File: src/rtl/inequality_pkg.sv
// ============================================================================
// Module      : inequality_pkg
// Description : Shared state encoding, default widths and golden expected
//               table for the inequality sweep self-test.
// Revision    : 1.0 - initial release
// ============================================================================
`default_nettype none

package inequality_pkg;

  localparam int NUM_W_DEF = 4;
  localparam int OUT_W_DEF = 3;
  localparam int CODES_DEF = 1 << NUM_W_DEF;

  typedef enum logic [1:0] {
    ST_IDLE   = 2'd0,
    ST_DRIVE  = 2'd1,
    ST_SAMPLE = 2'd2,
    ST_DONE   = 2'd3
  } state_t;

  // Result of the inequality block: {num < 5, 5 <= num <= 10, num > 10}.
  function automatic logic [OUT_W_DEF-1:0] golden_out(input int k);
    return {k < 5, (k >= 5) && (k <= 10), k > 10};
  endfunction

  function automatic logic [OUT_W_DEF*CODES_DEF-1:0] build_golden();
    logic [OUT_W_DEF*CODES_DEF-1:0] t;
    t = '0;
    for (int k = 0; k < CODES_DEF; k++) begin
      t[OUT_W_DEF*k +: OUT_W_DEF] = golden_out(k);
    end
    return t;
  endfunction

  localparam logic [OUT_W_DEF*CODES_DEF-1:0] GOLDEN_EXP_TABLE = build_golden();

endpackage

`default_nettype wire

File: src/rtl/sweep_settle_counter.sv
// ============================================================================
// Module      : sweep_settle_counter
// Description : Loadable down-counter with zero flag timing the settle window.
// Revision    : 1.0 - initial release
// ============================================================================
`default_nettype none

module sweep_settle_counter #(
  parameter int CNT_W = 1
) (
  input  logic             clk,
  input  logic             reset,
  input  logic             load,
  input  logic [CNT_W-1:0] load_val,
  input  logic             dec,
  output logic             zero
);

  logic [CNT_W-1:0] value;

  always_ff @(posedge clk) begin
    if (reset) begin
      value <= '0;
    end else if (load) begin
      value <= load_val;
    end else if (dec && (value != '0)) begin
      value <= value - 1'b1;
    end
  end

  assign zero = (value == '0);

endmodule

`default_nettype wire

File: src/rtl/inequality_sweep.sv
// ============================================================================
// Module      : inequality_sweep
// Description : Sweeps NUM over every code, checks OUT against EXP_TABLE and
//               reports error count plus the first failing vector.
// Revision    : 1.0 - initial release
// ============================================================================
`default_nettype none

module inequality_sweep
  import inequality_pkg::*;
#(
  parameter int NUM_W  = NUM_W_DEF,
  parameter int OUT_W  = OUT_W_DEF,
  parameter int SETTLE = 2,
  parameter logic [OUT_W*(2**NUM_W)-1:0] EXP_TABLE = '0
) (
  input  logic             clk,
  input  logic             reset,
  input  logic             start,
  output logic [NUM_W-1:0] NUM,
  input  logic [OUT_W-1:0] OUT,
  output logic             busy,
  output logic             done,
  output logic             pass,
  output logic [NUM_W:0]   err_count,
  output logic             fail_valid,
  output logic [NUM_W-1:0] fail_num,
  output logic [OUT_W-1:0] fail_out
);

  localparam int                CNT_W       = (SETTLE > 1) ? $clog2(SETTLE) : 1;
  localparam logic [CNT_W-1:0]  SETTLE_LOAD = CNT_W'(SETTLE - 1);
  localparam logic [NUM_W-1:0]  LAST_NUM    = '1;

  generate
    if (SETTLE < 1) begin : g_settle_check
      $error("inequality_sweep: SETTLE must be at least 1");
    end
  endgenerate

  state_t           state;
  logic             cnt_load;
  logic             cnt_dec;
  logic             cnt_zero;
  logic             starting;
  logic [OUT_W-1:0] exp_out;
  logic             mismatch;

  assign starting = ((state == ST_IDLE) || (state == ST_DONE)) && start;
  assign cnt_load = starting || ((state == ST_SAMPLE) && (NUM != LAST_NUM));
  assign cnt_dec  = (state == ST_DRIVE);
  assign exp_out  = EXP_TABLE[OUT_W*int'(NUM) +: OUT_W];
  assign mismatch = (exp_out != OUT);

  sweep_settle_counter #(
    .CNT_W (CNT_W)
  ) u_settle (
    .clk      (clk),
    .reset    (reset),
    .load     (cnt_load),
    .load_val (SETTLE_LOAD),
    .dec      (cnt_dec),
    .zero     (cnt_zero)
  );

  always_ff @(posedge clk) begin
    if (reset) begin
      state      <= ST_IDLE;
      NUM        <= '0;
      busy       <= 1'b0;
      done       <= 1'b0;
      err_count  <= '0;
      fail_valid <= 1'b0;
      fail_num   <= '0;
      fail_out   <= '0;
    end else begin
      case (state)
        ST_IDLE, ST_DONE: begin
          if (start) begin
            state      <= ST_DRIVE;
            NUM        <= '0;
            busy       <= 1'b1;
            done       <= 1'b0;
            err_count  <= '0;
            fail_valid <= 1'b0;
            fail_num   <= '0;
            fail_out   <= '0;
          end
        end
        ST_DRIVE: begin
          if (cnt_zero) begin
            state <= ST_SAMPLE;
          end
        end
        ST_SAMPLE: begin
          // Only the first mismatch is latched; later ones just count.
          if (mismatch) begin
            err_count <= err_count + 1'b1;
            if (!fail_valid) begin
              fail_valid <= 1'b1;
              fail_num   <= NUM;
              fail_out   <= OUT;
            end
          end
          if (NUM == LAST_NUM) begin
            state <= ST_DONE;
            busy  <= 1'b0;
            done  <= 1'b1;
          end else begin
            NUM   <= NUM + 1'b1;
            state <= ST_DRIVE;
          end
        end
        default: state <= ST_IDLE;
      endcase
    end
  end

  assign pass = done && (err_count == '0);

endmodule

`default_nettype wire

File: config.mk
export PLATFORM = asap7
export DESIGN_NAME = inequality_sweep
export DESIGN_NICKNAME = d
export VERILOG_FILES = /design/src/rtl/inequality_pkg.sv /design/src/rtl/sweep_settle_counter.sv /design/src/rtl/inequality_sweep.sv
export SDC_FILE = /design/constraint.sdc
export NUM_CORES = 1
export LEC_CHECK = 0
export ABC_CLOCK_PERIOD_IN_PS = 860
export BUFFER_PORTS_ARGS = -buffer_cell BUFx2_ASAP7_75t_R
export CAP_MARGIN = 30
export CORE_UTILIZATION = 45
export CORNER = WC
export DETAILED_ROUTE_END_ITERATION = 7
export PLACE_DENSITY_LB_ADDON = 0.3
export SKIP_CTS_REPAIR_TIMING = 1
export SLEW_MARGIN = 5
export SYNTH_ARGS = -nofsm -noshare
export SYNTH_HDL_FRONTEND = slang
export SYNTH_HIERARCHICAL = 1
export SYNTH_MINIMUM_KEEP_SIZE = 0
export SYNTH_SLANG_ARGS = --single-unit
File: constraint.sdc
# times in ps, capacitances in fF
create_clock -name clk -period 860 [get_ports clk]
set_clock_uncertainty 5 [all_clocks]
set_input_delay 43 -clock clk [delete_from_list [all_inputs] [get_ports clk]]
set_output_delay 43 -clock clk [all_outputs]
set_load 1 [all_outputs]
==> results of run 1 <==
==> worst max-delay path by stage <==
stage	to	slack [ps]	cells after the start
floorplan	u_settle/value	496	5
global placement	u_settle/value	479	5
detailed placement	u_settle/value	474	5
CTS	u_settle/value	460	5
global route	u_settle/value	447	5
finish	u_settle/value	458	5
==> worst min-delay path, delay by kind of cell <==
family	cells	cell delay (ps)
simple gates	1	23
compound gates	1	29
buf+inv	1	27
==> state kept, by name, indices dropped and copies added (netlist names) <==
| name | flops |
|---|---|
| err_count | 5 |
| NUM | 4 |
| fail_num | 4 |
| fail_out | 3 |
| state | 2 |
| busy | 1 |
| done | 1 |
| fail_valid | 1 |
| u_settle/value | 1 |
==> through the flow <==
stage | worst slack, ps | std cells | hold slack (ps)
after floorplan | 496 | 144 | 29.3
after global placement | 479 | 203 | 79.1
after detailed placement | 474 | 203 | 80.4
after CTS | 460 | 207 | 13.4
after global routing | 447 | 207 | 10.9
final | 458 | 207 | 15.2
==> cell families after synthesis <==
logic type / Yosys count
flops: 22
compound gates: 32
other cells: 1
simple gates: 54
fa+ha+maj: 1
buf+inv: 34
==> cell type report <==
class,instances,area [sq um],area share
sequential,22,6.42,0.324
multi-input combinational,87,8.82,0.446
timing repair buffer,25,1.82,0.0920
tie,1,0.0437,0.00221
clock buffer,4,0.335,0.0169
tap,44,1.28,0.0648
inverter,24,1.08,0.0545
==> layer usage <==
metal	global-route usage	wire length (um)	part of all wire
M4	0.0155	25	0.081
M2	0.133	126	0.41
M5	0.0188	11	0.036
M6	0	0	0
M7	0	0	0
M3	0.117	146	0.47
==> synthesized netlist by cell type <==
library cell,n
AND2x2,4
AOI21x1,4
OR4x1,3
OR3x2,1
OA211x2,2
BUFx3,2
INVx1,22
AO21x2,7
MAJx2,1
OAI21x1,3
AO32x1,1
BUFx2,7
NOR2x1,9
AND2x4,1
OR5x1,1
AOI221x1,1
AND4x1,12
OA21x2,2
AO21x1,8
DFFHQNx1,22
INVx2,2
OR3x1,6
AND3x1,4
NAND2x1,10
NOR3x1,1
OR2x2,2
OAI22x1,4
TIEHIx1,1
BUFx6f,1
==> cell usage in the layout (no fill, tap or decap), types with 6 or more instances in the layout <==
cell,netlist,routed
BUFx2,7,28
DFFHQNx1,22,22
INVx1,22,22
AND4x1,12,12
NAND2x1,10,10
NOR2x1,9,9
AO21x1,8,8
AO21x2,7,7
OR3x1,6,6
==> where the power goes <==
| part | internal [mW] | leakage (nW) | switching, mW |
|---|---|---|---|
| Sequential | 0.0247 | 56.5 | 0.000980 |
| Combinational | 0.00320 | 198 | 0.00470 |
| Clock | 0.00446 | 4.71 | 0.00723 |
==> impl_metrics.toml, run 1 <==
[run_status]
status = "finished, final reports clean"

[power_and_ir_drop]
p_total_mw = 0.0455
leakage_nw = 259
irDropWorstVdd_mv = 0.784
p_per_area_nw_per_um2 = 2300

[cts]
clk_latency_ps = 71
cts_inserted_buffers = 3
cts_root_buffer = "BUFx2"
clock_path_buffers = 2
cts_tree = "done"
clock_sinks = 22
cts_htree_levels = 1
path_clk_slew_ps = 59

[drt]
drt_iter0_markers = 24
wl_per_cell_um = 1.49
ant_nets = 0
totalWireLength_um = 309
drtPass1Iterations = 2
drc = 0
vias = 1254
viasPerCell = 6.06

[sta]
setup_viol = 0
setup-tns-final_ps = 0
slew_headroom = 0.541
fin_crit_ps = 402
drv_slew = 0
max_freq_ghz = 2.49
max_slew.worst_pin.slew_ps = 147
final-hold-violation-count = 0
period_share = 0.467
grt_setup_unrepaired = "no"

[logic_synthesis]
synth_xor_area_frac = 0
netlist.area_leader.share = 0.373
syn_nets = 150
synth_compound_area_frac = 0.208
ys_top_cells_by_area = "DFFHQNx1 37%, AND4x1 7.1%, INVx1 5.6%"
ys_warn_count = 33
synth_comb_area_leader = "simple AND/OR/NAND/NOR gates"
synth_top_area_cell = "DFFHQNx1"
ys_seq_elements = 22
synth_area_per_cell_sq_um = 0.119
syn-cell-area_sq_um = 17.2
ys_seq_area_frac = 0.373
synthCells = 144
synth_cell_types = 29
synthSimpleGateAreaFrac = 0.298
synth_fa_ha_area_frac = 0.00763

[worst_setup_path]
crit-reg2reg-launch = "state[0]"
critPathMaxFanout = 8
worstPathBufferInverterCount = 1
cp_slowest_stage_delay_ps = 132
required_ps = 904
reg2reg_depth = 5
crit_type = "flop to flop"
cp-end-kind = "flop"
crit_family = "simple AND/OR/NAND/NOR gates"
critPathLaunchType = "flop"
reg2reg_slack_ps = 458
path_cells = "INVx2 > OR4x1 > AND2x4 > OR3x1 > AOI21x1"
crit_slowest_cell = "DFFHQNx1"
startpoint = "state[0]"
r2r_end = "u_settle/value"
arrival_ps = 445

[hold_path]
hold_end = "fail_out[1]"
min-delay-start = "OUT[1]"
hold_depth = 3
hold_class = "primary input to flop"

[place]
port_buffers = 25
gp_congestion = 0.485
dpl_cell_area_sq_um = 19.5
dp_hpwl_um = 236

[floorplan]
std_cell_rows = 22
coreArea_sq_um = 36.2
ioPinCount = 26
start_util = 0.474
fp.dieH_um = 8.18
die_width_um = 8.18
die_area_sq_um = 66.9

[finish]
drive_gt1_frac = 0.313
final_cell_area_sq_um = 19.8
finish.utilization = 0.546
antennaDiodeCount = 0
area_growth_pct = 15.2
fillers = 200
nets = 170

[global_routing]
grt_overflow = 0
grt_use_total = 0.0582
grt_pass1_vias = 1201
grt_max_degree = 18
grt_pass1_wl_um = 510

[job]
cap_violations = 0
Note: power is estimated with default switching activity, not from simulation.
==> inputs of run 2 (changes only) <==
Settings changed: ABC_AREA from default to 1, ABC_CLOCK_PERIOD_IN_PS 860 to 330.
Clock period 860 ps to 330 ps, I/O delays scaled along.
==> impl_metrics.toml, run 2 <==
[run_status]
status = "complete, but fails checks"
violations = "setup timing"

[sta]
final-hold-violation-count = 0
setup_viol = 2
slew_headroom = 0.662
max_slew.worst_pin.slew_ps = 108
fin_crit_ps = 332
grt_setup_unrepaired = "yes"
drv_slew = 0
holdWs_ps = 6.38
setup_slack_ps = -1.58
max_freq_ghz = 3.02
period_share = 1.00

[job]
cap_violations = 0

[place]
dp_hpwl_um = 296
dp_slack_ps = -12.9
port_buffers = 25
gp_congestion = 0.495

[floorplan]
coreArea_sq_um = 43.0
start_util = 0.468
std_cell_rows = 24
die_width_um = 8.69
fp.dieH_um = 8.69
ioPinCount = 26
die_area_sq_um = 75.5

[power_and_ir_drop]
power_switching_mw = 0.0511
leakage_nw = 328
pwr-share-clk = 0.169
comb_power_share = 0.371
power.internal_mw = 0.0989
netSwitchingFraction = 0.340
p_total_mw = 0.150
power_frac_seq = 0.460
p_per_area_nw_per_um2 = 5720
irDropWorstVdd_mv = 1.42

[logic_synthesis]
ys_top_cells_by_area = "DFFHQNx1 32%, AOI21x1 13%, OAI21x1 13%"
syn_nets = 167
netlist.area_leader.share = 0.319
synth_ff_type = "DFFHQNx1"
synth_top_area_cell = "DFFHQNx1"
synthCells = 161
ys_seq_elements = 22
synth_common_cells = "27 x INVx1, 23 x AOI21x1, 23 x OAI21x1, 22 x DFFHQNx1, 18 x NOR2x1"
async_flop_share = 0
syn-cell-area_sq_um = 20.1
synth_area_per_cell_sq_um = 0.125
ys_warn_count = 33
yosysMostFrequentCell = "INVx1"
ys_seq_area_frac = 0.319
synth_cell_types = 23

[drt]
totalWireLength_um = 364
drt_iter0_markers = 4
drtPass1Iterations = 2
wl_m4_um = 24
ant_nets = 0
route.m3.wl_um = 191
wl_per_cell_um = 1.37
m2Wirelength_um = 132
viasPerCell = 5.76
drc = 0
vias = 1527

[worst_setup_path]
critPathLaunchType = "flop"
startpoint = "state[0]"
reg2reg_depth = 7
reg2reg_slack_ps = -2
cp-end-kind = "flop"
cp-endpoint = "u_settle/value"
critPathMaxFanout = 3
r2r_end = "u_settle/value"
required_ps = 381
crit_type = "flop to flop"
arrival_ps = 383
crit-reg2reg-launch = "state[0]"

[finish]
nets = 225
reg_top3 = "err_count (5), NUM (4), fail_num (4)"
largest_reg_flops = 5
area_growth_pct = 30.5
antennaDiodeCount = 0
fillers = 215
final_cell_mix = "48 x BUFx2, 26 x INVx1, 23 x AOI21x1, 23 x OAI21x1, 22 x DFFHQNx1"
regMostFlops = "err_count"
drive_gt1_frac = 0.359
final_common_cell = "BUFx2"
register_area_sq_um = 6.42
multiInputGateArea_sq_um = 11.8

[hold_path]
hold_depth = 5
hold_class = "primary input to flop"

[cts]
clk_latency_ps = 70
cts_tree = "done"
cts_inserted_buffers = 3
clock_sinks = 22
cts_htree_levels = 1
clock_path_buffers = 2
cts_root_buffer = "BUFx2"
path_clk_slew_ps = 56

[global_routing]
grt_max_degree = 14
grt_overflow = 0
grt_use_total = 0.0594
grt_pass1_wl_um = 584
grt_pass1_vias = 1413
run 2: power groups by stage:
stage               Sequential (mW)  Combinational, mW  Clock, mW
detailed placement           0.0723             0.0477          0
global route                 0.0694             0.0581     0.0273
global placement             0.0722             0.0474          0
CTS                          0.0696             0.0479     0.0256
floorplan                    0.0730             0.0369          0
finish                       0.0692             0.0557     0.0254
run 2: metal layers:
layer	GRT usage	up-vias	share of wire
M7	0	-	0
M6	0	0	0
M5	0.0221	0	0.044
M4	0.0205	19	0.066
M3	0.128	59	0.52
M2	0.117	819	0.36
M1	-	630	-
run 2: stage by stage:
step / std cells / cell area, sq um / util / setup TNS (ps)
2_1_floorplan: 161 / 20.4 / - / -81.2
3_5_place_dp: 248 / 24.5 / 0.568 / -96.4
6_report: 265 / 26.3 / 0.610 / -2.60
4_1_cts: 251 / 24.7 / 0.573 / -187
3_3_place_gp: 248 / 24.5 / 0.568 / -18.0
5_1_grt: 265 / 26.3 / 0.610 / -67.8
run 2: logic make-up (layout without fill, tap and decap cells):
group	Yosys count	after routing	synth area share
AOI/OAI and AO/OA	51	51	0.293
and+or+nand+nor	49	49	0.263
buffers and inverters	36	92	0.108
DFF	22	22	0.319
xor gates and xnor gates	2	2	0.0159
other	1	1	0.00217
run 2: how the worst min path moves through the flow:
stage	startpoint	to	slack, ps
floorplan	reset	u_settle/value	27
global placement	start	state[0]	68
detailed placement	start	state[0]	68
CTS	start	state[0]	-18
global route	start	state[0]	7
finish	start	state[0]	6
run 2: final cells by class:
class / instances / share of cell area
Multi-Input combinational cell: 102 / 0.449
Sequential cell: 22 / 0.244
Tie cell: 1 / 0.00166
Inverter: 31 / 0.0566
Tap cell: 48 / 0.0533
Timing Repair Buffer: 58 / 0.187
Clock buffer: 3 / 0.00832
run 2: critical path: stages (launching register included):
cell      delay [ps]
DFFHQNx1         108
BUFx3             41
NOR2x2            17
AOI21x1           40
BUFx3             43
AND2x4            29
AOI21x1           17
NOR2x2            15
==> inputs of run 3 (changes only) <==
Settings changed: CORE_UTILIZATION 45 to 30, REMOVE_ABC_BUFFERS from default to 1.
==> impl_metrics.toml, run 3 (synthesized netlist as in run 2, its figures left out) <==
[worst_setup_path]
arrival_ps = 378
cpMostUsedCell = "BUFx3"
crit_type = "flop to flop"
crit_slowest_cell = "DFFHQNx1"
cp-end-kind = "flop"
critPathLaunchType = "flop"
required_ps = 374
critPathMaxFanout = 6
cp_slowest_stage_delay_ps = 117
path_cells = "BUFx3 > INVx3 > NOR2x2 > OAI21x1 > BUFx3 > NAND3x1 > AOI21x1"

[finish]
nets = 230
area_growth_pct = 34.2
drive_gt1_frac = 0.378
final_cells = 282
antennaDiodeCount = 0
largest_reg_flops = 5
final_cell_area_sq_um = 27.0
fillers = 348
final_cell_mix = "52 x BUFx2, 26 x INVx1, 23 x AOI21x1, 23 x OAI21x1, 22 x DFFHQNx1"
regMostFlops = "err_count"
reg_top3 = "err_count (5), NUM (4), fail_num (4)"
final_common_cell = "BUFx2"

[job]
cap_violations = 0

[cts]
cts_root_buffer = "BUFx2"
clk_latency_ps = 70
cts_tree = "done"
cts_inserted_buffers = 3
clock_sinks = 22
path_clk_slew_ps = 57
clock_path_buffers = 2
cts_htree_levels = 1

[sta]
slew_headroom = 0.683
max_freq_ghz = 3.00
setup_viol = 3
drv_slew = 0
setup_slack_ps = -3.19
grt_setup_unrepaired = "yes"
final-hold-violation-count = 0
setup-tns-final_ps = -7.48
max_slew.worst_pin.slew_ps = 101
holdWs_ps = 5.48
fin_crit_ps = 333
period_share = 1.01

[drt]
drc = 0
wl_per_cell_um = 1.29
vias = 1460
ant_nets = 0
drtPass1Iterations = 3
totalWireLength_um = 365
viasPerCell = 5.18
drt_iter0_markers = 5

[place]
dpl_cell_area_sq_um = 24.4
post-place-cells = 257
gp_congestion = 0.507
dp_hpwl_um = 281
port_buffers = 25

[power_and_ir_drop]
leakage_nw = 342
irDropWorstVdd_mv = 1.43
p_per_area_nw_per_um2 = 5540
p_total_mw = 0.150

[run_status]
violations = "setup timing"
status = "complete, but fails checks"

[floorplan]
start_util = 0.305
die_area_sq_um = 104
std_cell_rows = 30
ioPinCount = 26
die_width_um = 10.2
fp.dieH_um = 10.2
coreArea_sq_um = 66.0

[hold_path]
hold_class = "primary input to flop"

[global_routing]
grt_use_total = 0.0444
grt_pass1_wl_um = 580
grt_overflow = 0
grt_max_degree = 18
grt_pass1_vias = 1294
run 3: changes by cell type in the layout (fill, tap and decap cells not counted), sizes merged:
cell	delta
BUF	+5
run 3: critical path, delay by kind of cell, from the launching register on:
| family | cells | cell delay [ps] |
|---|---|---|
| AO/OA/AOI/OAI | 2 | 44 |
| buffers and inverters | 3 | 111 |
| flip-flops | 1 | 117 |
| AND/OR/NAND/NOR | 2 | 35 |
run 3: final cells by class:
type | instances | area, sq um | area share
Clock buffer | 3 | 0.219 | 0.00809
Inverter | 31 | 1.50 | 0.0556
Multi-Input combinational cell | 102 | 11.8 | 0.437
Sequential cell | 22 | 6.42 | 0.237
Tap cell | 60 | 1.75 | 0.0648
Tie cell | 1 | 0.0437 | 0.00162
Timing Repair Buffer | 63 | 5.29 | 0.196
run 3: path summary, 6_finish.rpt:
check        startpoint           to  slack, ps  cells past startpoint
max            state[0]  fail_out[2]         -3                      7
min               reset       NUM[3]          5                      3
min reg2reg        busy         busy         85                      1
max reg2reg    state[0]  fail_out[2]         -3                      7
run 3: layer usage:
metal  global-route usage  vias to the layer above  wire length, um
M2                  0.102                      763              151
M1                      -                      640                -
M7                      0                        -                0
M5                 0.0164                        0               18
M3                 0.0842                       39              172
M4                 0.0145                       18               23
M6                      0                        0                0
run 3: metrics by stage:
| step | setup slack, ps | utilization |
|---|---|---|
| after CTS | -15.9 | 0.372 |
| after detailed placement | -8.11 | 0.369 |
| after global routing | -12.9 | 0.409 |
| final | -3.19 | 0.409 |
| after global placement | -8.01 | 0.369 |
| after floorplan | -143 | - |
run 3: power by group:
part	switching [mW]	leakage, nW	internal [mW]
Clock	0.0180	2.83	0.00739
Sequential	0.00267	57.2	0.0666
Combinational	0.0305	282	0.0241
